### src/rtl/cordic_req_scheduler.sv
// Round-robin scheduler sharing one CORDIC sin/cos core between N_REQ requesters.
// Optional one-entry result cache: define CORDIC_REQ_SCHED_CACHE_EN.
module cordic_req_scheduler #(
    parameter int N_REQ   = 4,
    parameter int ID_W    = 2,
    parameter int TIMEOUT = 64
) (
    input  logic                  clk,
    input  logic                  reset,
    input  logic [N_REQ-1:0]      req_valid,
    input  logic [16*N_REQ-1:0]   req_angle,
    output logic [N_REQ-1:0]      req_ready,
    output logic                  rsp_valid,
    input  logic                  rsp_ready,
    output logic [ID_W-1:0]       rsp_id,
    output logic [15:0]           rsp_sine,
    output logic [15:0]           rsp_cosine,
    output logic                  rsp_err,
    output logic                  err_timeout,
    output logic                  core_start,
    output logic [15:0]           core_angle,
    input  logic [15:0]           core_sine,
    input  logic [15:0]           core_cosine,
    input  logic                  core_done,
    output logic [2:0]            state_dbg
);

    // Handshakes: a request is held on req_valid until a one-cycle req_ready
    // pulse accepts it; a response is held on rsp_valid with stable rsp_* until
    // the cycle rsp_ready is seen high, after which rsp_valid drops.

    typedef enum logic [2:0] {
        IDLE      = 3'd0,
        ISSUE     = 3'd1,
        WAIT_CLR  = 3'd2,
        WAIT_DONE = 3'd3,
        CAPTURE   = 3'd4,
        RESP      = 3'd5
    } state_t;

    localparam int WD_W = $clog2(TIMEOUT + 1);
    localparam logic [WD_W-1:0] WD_LAST = WD_W'(TIMEOUT - 1);

    state_t           state;
    logic [ID_W-1:0]  rr_ptr;
    logic [WD_W-1:0]  wdog;

    logic             grant_found;
    logic [ID_W-1:0]  grant_id;
    logic [15:0]      grant_angle;

    assign state_dbg = state;

    // Two passes: requesters above the pointer first, then wrap to 0..pointer.
    always_comb begin
        grant_found = 1'b0;
        grant_id    = '0;
        grant_angle = '0;
        for (int i = 0; i < N_REQ; i++) begin
            if (!grant_found && req_valid[i] && (i > int'(rr_ptr))) begin
                grant_found = 1'b1;
                grant_id    = ID_W'(i);
                grant_angle = req_angle[16*i +: 16];
            end
        end
        for (int i = 0; i < N_REQ; i++) begin
            if (!grant_found && req_valid[i] && (i <= int'(rr_ptr))) begin
                grant_found = 1'b1;
                grant_id    = ID_W'(i);
                grant_angle = req_angle[16*i +: 16];
            end
        end
    end

`ifdef CORDIC_REQ_SCHED_CACHE_EN
    logic        cache_valid;
    logic [15:0] cache_angle;
    logic [15:0] cache_sine;
    logic [15:0] cache_cosine;
    logic        cache_hit;

    assign cache_hit = cache_valid && (cache_angle == grant_angle);

    // Only successful core results are captured; errors never reach CAPTURE.
    always_ff @(posedge clk or posedge reset) begin
        if (reset) begin
            cache_valid  <= 1'b0;
            cache_angle  <= '0;
            cache_sine   <= '0;
            cache_cosine <= '0;
        end else if (state == CAPTURE) begin
            cache_valid  <= 1'b1;
            cache_angle  <= core_angle;
            cache_sine   <= core_sine;
            cache_cosine <= core_cosine;
        end
    end
`endif

    always_ff @(posedge clk or posedge reset) begin
        if (reset) begin
            state       <= IDLE;
            rr_ptr      <= ID_W'(N_REQ - 1);
            wdog        <= '0;
            req_ready   <= '0;
            rsp_valid   <= 1'b0;
            rsp_id      <= '0;
            rsp_sine    <= '0;
            rsp_cosine  <= '0;
            rsp_err     <= 1'b0;
            err_timeout <= 1'b0;
            core_start  <= 1'b0;
            core_angle  <= '0;
        end else begin
            req_ready  <= '0;
            core_start <= 1'b0;
            case (state)
                IDLE: begin
                    if (grant_found) begin
                        req_ready <= N_REQ'(1) << grant_id;
                        rr_ptr    <= grant_id;
                        rsp_id    <= grant_id;
                        if (grant_angle > 16'd359) begin
                            rsp_err    <= 1'b1;
                            rsp_sine   <= '0;
                            rsp_cosine <= '0;
                            state      <= RESP;
                        end
`ifdef CORDIC_REQ_SCHED_CACHE_EN
                        else if (cache_hit) begin
                            rsp_err    <= 1'b0;
                            rsp_sine   <= cache_sine;
                            rsp_cosine <= cache_cosine;
                            state      <= RESP;
                        end
`endif
                        else begin
                            core_angle <= grant_angle;
                            state      <= ISSUE;
                        end
                    end
                end
                ISSUE: begin
                    core_start <= 1'b1;
                    wdog       <= '0;
                    state      <= WAIT_CLR;
                end
                WAIT_CLR: begin
                    if (wdog == WD_LAST) begin
                        rsp_err     <= 1'b1;
                        rsp_sine    <= '0;
                        rsp_cosine  <= '0;
                        err_timeout <= 1'b1;
                        state       <= RESP;
                    end else begin
                        wdog <= wdog + 1'b1;
                        if (!core_done) state <= WAIT_DONE;
                    end
                end
                WAIT_DONE: begin
                    if (core_done) begin
                        state <= CAPTURE;
                    end else if (wdog == WD_LAST) begin
                        rsp_err     <= 1'b1;
                        rsp_sine    <= '0;
                        rsp_cosine  <= '0;
                        err_timeout <= 1'b1;
                        state       <= RESP;
                    end else begin
                        wdog <= wdog + 1'b1;
                    end
                end
                CAPTURE: begin
                    rsp_sine   <= core_sine;
                    rsp_cosine <= core_cosine;
                    rsp_err    <= 1'b0;
                    state      <= RESP;
                end
                RESP: begin
                    // First RESP cycle raises rsp_valid; no grant until the handshake retires it.
                    if (!rsp_valid) begin
                        rsp_valid <= 1'b1;
                    end else if (rsp_ready) begin
                        rsp_valid <= 1'b0;
                        rsp_err   <= 1'b0;
                        state     <= IDLE;
                    end
                end
                default: state <= IDLE;
            endcase
        end
    end

endmodule
### config.mk
export PLATFORM = asap7
export DESIGN_NAME = cordic_req_scheduler
export DESIGN_NICKNAME = d
export VERILOG_FILES = /design/src/rtl/cordic_req_scheduler.sv
export SDC_FILE = /design/constraint.sdc
export NUM_CORES = 1
export LEC_CHECK = 0
export BUFFER_PORTS_ARGS = -buffer_cell BUFx2_ASAP7_75t_R
export CORE_ASPECT_RATIO = 1.4
export CORE_UTILIZATION = 50
export CORNER = BC
export CTS_CLUSTER_SIZE = 40
export DETAILED_ROUTE_END_ITERATION = 16
export HOLD_SLACK_MARGIN = 10.0
export PLACE_DENSITY_LB_ADDON = 0.05
export SLEW_MARGIN = 20
export SYNTH_ARGS = -nofsm -noshare
export SYNTH_HDL_FRONTEND = slang
export SYNTH_SLANG_ARGS = --single-unit
### constraint.sdc
# times in ps, capacitances in fF
create_clock -name clk -period 360 [get_ports clk]
set_input_delay 36 -clock clk [delete_from_list [all_inputs] [get_ports clk]]
set_output_delay 36 -clock clk [all_outputs]
set_load 10 [all_outputs]
After elaboration in Yosys (flattened, before gate mapping)
Index checks and enable logic that the tools add are counted.
Operators by class
  add/sub/neg operators: 1
  order comparisons: 7
  equal/unequal tests: 13
  shifts and indexed selects: 1
  mux-type cells: 56
  bitwise operators: 1
  reductions and logical operators: 30
Operators by type and width (number)
  $mux 16: 13
  $pmux 16 s4: 2
  $mux 3: 8
  $pmux 7 s3: 1
  $mux 1: 19
  $pmux 3 s6: 1
  $gt 16x9->1 const B: 1
  $mux 7: 2
  $logic_and 1x1->1: 12
  $mux 2: 6
  $ne 2x2->1 const B: 5
  $mux 4: 2
  $add 7x1->7 const B: 1
  $eq 7x6->1 const B: 1
  $eq 3x2->1 const B: 2
  $eq 3x3->1 const B: 2
  $logic_not 1->1: 6
  $ne 3x3->1 const B: 2
  $reduce_and 2->1: 3
  $reduce_and 6->1: 1
  $pmux 1 s5: 1
  $reduce_and 5->1: 1
  $reduce_bool 5->1: 1
  $gt 2x2->1 const A: 2
  13 further kinds: 14
Word-level totals
  bits in registers: 70
  input port bits: 104
  output and inout port bits: 61

Longest topological paths before layout
Gate-level depths: netlist of run 1.
  depth after elaboration: 30
  depth in mapped cells: 11
  mapped depth without buffers: 8

Worst setup path before layout of run 1
Ideal clock, no wire load.
  path type: register -> register
  from: register rr_ptr[1]
  to: register core_angle[3]
  setup time: 14.7 ps
  data arrival time: 262.7 ps
  data required time: 345.3 ps
  slack: 82.7 ps
  cell stages (with the launch flop): 11
  path buffers: 2
  cell sequence: DFFASRHQNx1 > INVx1 > OA221x2 > BUFx4f > AND2x2 > OR4x1 > OR4x1 > OA22x2 > BUFx3 > NAND2x1 > OA21x2
On the way
  word-level cells in the longest chain between the ends: 29
  elaborated cells between the ends (all ways): 41
RTL lines
  start, declared: RTL line 45  | logic [ID_W-1:0] rr_ptr;
  start signal, assigned: RTL line 103  | rr_ptr <= ID_W'(N_REQ - 1);
  start signal, assigned: RTL line 121  | rr_ptr <= grant_id;
  $gt 1x2->1: RTL line 60  | if (!grant_found && req_valid[i] && (i > int'(rr_ptr))) begin
  $logic_and 1x1->1: RTL line 60
  $mux 1: RTL line 60
  $logic_not 1->1: RTL line 60
  $logic_and 1x1->1 (2 in a row): RTL line 60
  $mux 1: RTL line 60
  $logic_not 1->1: RTL line 60
  $logic_and 1x1->1 (2 in a row): RTL line 60
  [... 9 more ...]
  $logic_and 1x1->1 (2 in a row): RTL line 67  | if (!grant_found && req_valid[i] && (i <= int'(rr_ptr))) begin
  $mux 1: RTL line 67
  $logic_not 1->1: RTL line 67
  $logic_and 1x1->1 (2 in a row): RTL line 67
  $mux 16: RTL line 67
  $gt 16x9->1: RTL line 123  | if (grant_angle > 16'd359) begin
  $not 1->1 (no line)
  $reduce_and 3->1 (no line)
  end signal, assigned: RTL line 138  | core_angle <= grant_angle;
  end, declared: RTL line 21  | output logic [15:0] core_angle,
Parallel ways exist; a longest one is shown, timed or not.
A chain may end at the register's enable or synchronous reset.

Final worst setup path of run 1
  from: register rr_ptr[1]
  to: register rsp_cosine[8]
On the way
  word-level cells in the longest chain between the ends: 29
  elaborated cells between the ends (all ways): 42
RTL lines
  $gt 1x2->1: RTL line 60
  $logic_and 1x1->1: RTL line 60
  $mux 1: RTL line 60
  $logic_not 1->1: RTL line 60
  $logic_and 1x1->1 (2 in a row): RTL line 60
  $mux 1: RTL line 60
  $logic_not 1->1: RTL line 60
  $logic_and 1x1->1 (2 in a row): RTL line 60
  [... 9 more ...]
  $logic_and 1x1->1 (2 in a row): RTL line 67
  $mux 1: RTL line 67
  $logic_not 1->1: RTL line 67
  $logic_and 1x1->1 (2 in a row): RTL line 67
  $mux 16: RTL line 67
  $gt 16x9->1: RTL line 123
  $ne 2x2->1 (no line)
  $reduce_and 4->1 (no line) *
  end signal, assigned: RTL line 175  | rsp_cosine <= core_cosine;
  end, declared: RTL line 17  | output logic [15:0] rsp_cosine,
Mark *: on every way between the ends. The rest lies on a longest branch, timed or not.

==> out/metrics.yaml, run 1 <==
status: "finished, final reports clean"
wire_per_inst_um: 1.82
synthesis.area_um2: 57.5
ios: 165
peakVddDrop_uv: 5770
leakage_nw: 35.9
setup_ws_ps: 43.2
vias: 4844
fmax_mhz: 3160
clk_path_buf_depth: 2
path_cells: "BUFx3, AOI21x1, OA221x2, AND2x2, OR4x1, NOR2x1, AND5x1, OR3x2, AO32x1"
ys_ff_latch: 70
crit_path_top_delay_cell: "DFFASRHQNx1"
multiInputGateArea_um2: 25.2
antenna_cells: 0
fin_crit_sh: 0.880
ys.flop_type: "DFFASRHQNx1"
dp_slack_ps: 51.6
final_area_um2: 77.3
yosysMostFrequentCell: "INVx1"
hold_viol: 0
netlist.area_leader.share: 0.461
dp_hpwl_um: 1070
dieArea_um2: 163
gp_congestion: 0.559
clk_latency_ps: 47
crit_required_ps: 393
hold_path.class: "input port to asynchronous set/reset pin"
grt_usage: 0.105
rows: 46
cp.arrival_ps: 350
worst-path-max-fanout: 32
synthArstFlopShare: 1.00
placed_area_um2: 73.2
core_um2: 112
fill_cells: 600
end_kind: "flip-flop"
ant_nets: 0
start_util: 0.514
grt_pass1_vias: 4794
viasPerCell: 6.43
syn_to_final_growth_pct: 34.4
drv_cap: 0
p_per_area_mw_per_mm2: 22100
root_buffer: "BUFx4"
htree_levels: 3
cp_slowest_stage_delay_ps: 52
cts.sinks: 70
port_buffers: 164
clkTransAtPathRegs_ps: 18
grt_max_degree: 37
die_w_um: 11.1
ys_seq_area_frac: 0.461
yosys.area.top_type: "DFFASRHQNx1"
setup-tns-final_ps: 0
cts_setup_buffers: 0
syn_avg_cell_area_um2: 0.144
drcViolationCount: 0
numCtsBuffers: 9
die_h_um: 14.7
slew_headroom: 0.599
yosys-top-cells-area: "DFFASRHQNx1 46%, AO32x1 6.7%, INVx1 5.6%, OA21x2 3.9%, AND2x2 3.8%"
layout.nets: 760
drtIter0Drc: 145
fin_crit_ps: 317
crit_type: "flip-flop to flip-flop"
p_total_mw: 1.71
setup.worst_path.start_class: "flip-flop"
report.final.setup_viol: 0
yosys_warnings: 1
cts_tree: "built"
wl_um: 1370
syn_inst: 399
rsz0062_at_grt: "false"
yosys-top-cells-count: "74 x INVx1, 70 x DFFASRHQNx1, 33 x AO32x1, 25 x AND2x2, 22 x OA21x2"
drv_slew: 0
dr.pass1.iters: 3
synth_cell_type_count: 41
worstMarginPinSlew_ps: 128
fin_skew_ps: 3.27
grt_overflow: 0
drive_gt1_frac: 0.446
grt_pass1_wl_um: 2200
area.sequential_um2: 26.5
==> final cells by class <==
class / count / share of cell area
flip-flops and latches: 70 / 0.343
well taps: 92 / 0.0347
clock buffers: 12 / 0.0187
multi-input cells: 228 / 0.325
repair buffers: 202 / 0.192
tie cells: 70 / 0.0396
clock inverters: 4 / 0.00434
inverters: 75 / 0.0428
==> flip-flops by register name, summed over array words and instances (netlist names), 2 cells and up <==
signal,count
core_angle,16
rsp_cosine,16
rsp_sine,16
wdog,7
req_ready,4
state_dbg,3
rr_ptr,2
rsp_id,2
==> critical path, delay by kind of cell (launching register included) <==
kind                   cells  cell delay (ps)
buffers and inverters      1               26
AND/OR/NAND/NOR            5              132
AO/OA/AOI/OAI              3               79
flip-flops                 1               52
==> kinds of logic (layout without fill, tap and decap cells) <==
kind of cell / count (synthesis) / count (layout) / share of synthesized area
simple gates: 110 / 110 / 0.191
xor+xnor: 1 / 1 / 0.00279
flops: 70 / 70 / 0.461
compound gates: 117 / 117 / 0.244
other cells: 1 / 70 / 0.000760
buf+inv: 100 / 293 / 0.101
==> where the power goes <==
group	switching (mW)	total, mW	internal (mW)
Clock	0.109	0.212	0.104
Combinational	0.692	1.06	0.372
Sequential	0.0536	0.429	0.375
Total	0.855	1.71	0.851
==> placed cells by master (no fill, tap or decap), types with 10 or more instances in the layout <==
cell,count
AOI21x1,10
AND2x2,25
AND3x1,18
INVx1,73
DFFASRHQNx1,70
OA21x2,22
BUFx2,196
NAND2x1,18
TIEHIx1,70
AO32x1,33
AO21x1,20
==> routing by layer <==
layer | track usage | vias to the layer above | wire, um
M1 | - | 1842 | -
M2 | 0.209 | 2567 | 442
M4 | 0.0394 | 92 | 155
M7 | 0 | - | 0
M3 | 0.215 | 343 | 681
M6 | 0 | 0 | 0
M5 | 0.0495 | 0 | 90
==> final timing paths <==
| check | startpoint | to | slack (ps) | cells past startpoint |
|---|---|---|---|---|
| worst max-delay path | rr_ptr[1] | rsp_cosine[8] | 43 | 9 |
| worst min-delay path | reset | rsp_cosine[8] | 10 | 2 |
| worst max register to register | rr_ptr[1] | rsp_cosine[8] | 43 | 9 |
| worst min register to register | rsp_id[1] | rsp_id[1] | 40 | 1 |
| max in group asynchronous | reset | rsp_cosine[0] | 260 | 3 |
| min in group clk | core_sine[1] | rsp_sine[1] | 14 | 3 |
==> what timing repair did <==
item                                    CTS  global route
hold buffers                             32             0
gates resized for setup                   0             0
hold endpoints to repair                 32             0
endpoints found under the setup margin    0             0
==> per-stage QoR <==
stage / hold slack, ps / std cells / utilization
global placement: 39.5 / 705 / 0.654
global route: 12.2 / 753 / 0.691
floorplan: 38.2 / 468 / -
detailed placement: 40.1 / 705 / 0.654
finish: 9.52 / 753 / 0.691
CTS: 13.6 / 753 / 0.691
(Power assumes the default switching activity.)
==> inputs of run 2 (changes only) <==
Settings changed: CTS_BUF_LIST from default to BUFx8_ASAP7_75t_R.
==> out/metrics.yaml, run 2 (synthesis results as in run 1) <==
startpoint: "rr_ptr[1]"  # unchanged
start_util: 0.514  # unchanged
grt_max_degree: 37  # unchanged
report.final.setup_viol: 0  # unchanged
whs_ps: 11.0  # was 9.52 ps
setup-tns-final_ps: 0  # unchanged
worstMarginPinSlew_ps: 129  # was 128 ps
endpoint: "rsp_sine[0]"  # was rsp_cosine[8]
layout_commonest_cell: "BUFx2"  # unchanged
ios: 165  # unchanged
clk_path_buf_depth: 2  # unchanged
antenna_cells: 0  # unchanged
top_regs: "core_angle: 16 flops, rsp_cosine: 16 flops, rsp_sine: 16 flops"  # unchanged
peakVddDrop_uv: 6000  # was 5770 uV
fin_skew_ps: 3.10  # was 3.27 ps
worst-path-max-fanout: 32  # unchanged
setup.worst_path.start_class: "flip-flop"  # unchanged
fin_crit_sh: 0.877  # was 0.880
cts-resized-gates: 0  # unchanged
cp.arrival_ps: 342  # was 350 ps
fin_crit_ps: 316  # was 317 ps
drv_slew: 0  # unchanged
p_total_mw: 1.76  # was 1.71 mW
grt_pass1_wl_um: 2160  # was 2200 um
r2r_slack_ps: 44  # was 43 ps
port_buffers: 164  # unchanged
syn_to_final_growth_pct: 33.7  # was 34.4%
leakage_nw: 35.9  # about the same
grt_overflow: 0  # unchanged
die_w_um: 11.1  # unchanged
r2r-start: "rr_ptr[1]"  # unchanged
htree_levels: 3  # unchanged
cts_tree: "built"  # unchanged
cts.sinks: 70  # unchanged
root_buffer: "BUFx8"  # was BUFx4
dp_cells: 705  # unchanged
wire_per_inst_um: 1.84  # was 1.82 um
grt_usage: 0.102  # was 0.105
wl_um: 1360  # was 1370 um
instances_no_fill: 738  # was 753
clk_latency_ps: 41  # was 47 ps
viasPerCell: 6.49  # was 6.43
drv_cap: 0  # unchanged
core_um2: 112  # unchanged
ant_nets: 0  # unchanged
fmax_mhz: 3170  # was 3160 MHz
drcViolationCount: 0  # unchanged
slew_headroom: 0.596  # was 0.599
layout.nets: 745  # was 760
die_h_um: 14.7  # unchanged
dieArea_um2: 163  # unchanged
crit_required_ps: 386  # was 393 ps
rows: 46  # unchanged
numCtsBuffers: 9  # unchanged
cts_setup_buffers: 0  # unchanged
most-common-layout-cells: "181 x BUFx2, 73 x INVx1, 70 x DFFASRHQNx1, 70 x TIEHIx1, 33 x AO32x1"  # was 196 x BUFx2, 73 x INVx1, 70 x DFFASRHQNx1, 70 x TIEHIx1, 33 x AO32x1
dr.pass1.iters: 4  # was 3
gp_congestion: 0.559  # unchanged
fill_cells: 604  # was 600
reg2regPathDepth: 9  # unchanged
dp_hpwl_um: 1070  # unchanged
hold_viol: 0  # unchanged
end_kind: "flip-flop"  # unchanged
hold_path.class: "input port to flip-flop"  # was input port to asynchronous set/reset pin
vias: 4787  # was 4,844
rsz0062_at_grt: "false"  # unchanged
grt_pass1_vias: 4619  # was 4,794
clkTransAtPathRegs_ps: 13  # was 18 ps
drive_gt1_frac: 0.433  # was 0.446
p_per_area_mw_per_mm2: 22900  # was 22,100 mW/mm^2
crit_type: "flip-flop to flip-flop"  # unchanged
r2r-end: "rsp_sine[0]"  # was rsp_cosine[8]
status: "finished, final reports clean"  # unchanged
drtIter0Drc: 114  # was 145
run 2: cell count changes in the layout (fill, tap and decap cells not counted):
cell,change
BUFx2,-15
BUFx4,-9
BUFx8,+9
run 2: per-layer routing:
layer	GRT usage	wire, um
M7	0	0
M2	0.207	435
M4	0.0392	151
M6	0	0
M3	0.212	685
M5	0.0428	82
run 2: critical path: stages (launching register included):
cell         delay (ps)
DFFASRHQNx1          50
BUFx3                26
AOI21x1              11
OA221x2              37
AND2x2               23
OR4x1                32
NOR2x1                9
AND5x1               31
OR3x2                36
AO32x1               31
run 2: per-stage QoR:
step | cell area [um^2] | utilization | setup WS [ps]
6_report | 76.9 | 0.687 | 44.1
5_1_grt | 76.9 | 0.687 | 37.9
3_3_place_gp | 73.2 | 0.654 | 54.1
4_1_cts | 76.1 | 0.680 | 49.6
2_1_floorplan | 60.6 | - | 82.7
3_5_place_dp | 73.2 | 0.654 | 51.6
run 2: repair_timing:
action	in CTS	in global routing
endpoints found under the setup margin	0	0
hold buffers	6	11
hold endpoints to repair	6	11
run 2: layout make-up:
cell class	count	area, um^2	share of cell area
clock inverters	4	0.335	0.00436
clock buffers	12	2.10	0.0273
multi-input cells	228	25.2	0.327
well taps	92	2.68	0.0349
inverters	75	3.31	0.0430
repair buffers	187	13.7	0.178
tie cells	70	3.06	0.0398
flip-flops and latches	70	26.5	0.345
run 2: worst min-delay path by stage:
stage | slack [ps] | endpoint | start | cells past startpoint
6_report | 11 | rsp_sine[4] | core_sine[4] | 2
5_1_grt | 10 | rsp_cosine[3] | core_cosine[3] | 2
4_1_cts | 10 | rsp_cosine[12] | core_cosine[12] | 2
3_5_place_dp | 40 | rsp_id[1] | rsp_id[1] | 1
3_3_place_gp | 40 | rsp_id[1] | rsp_id[1] | 1
2_1_floorplan | 38 | rsp_id[0] | rsp_id[0] | 1
run 2: report_power, final:
group | switching, mW | internal, mW
Clock | 0.114 | 0.156
Combinational | 0.691 | 0.370
Sequential | 0.0535 | 0.377
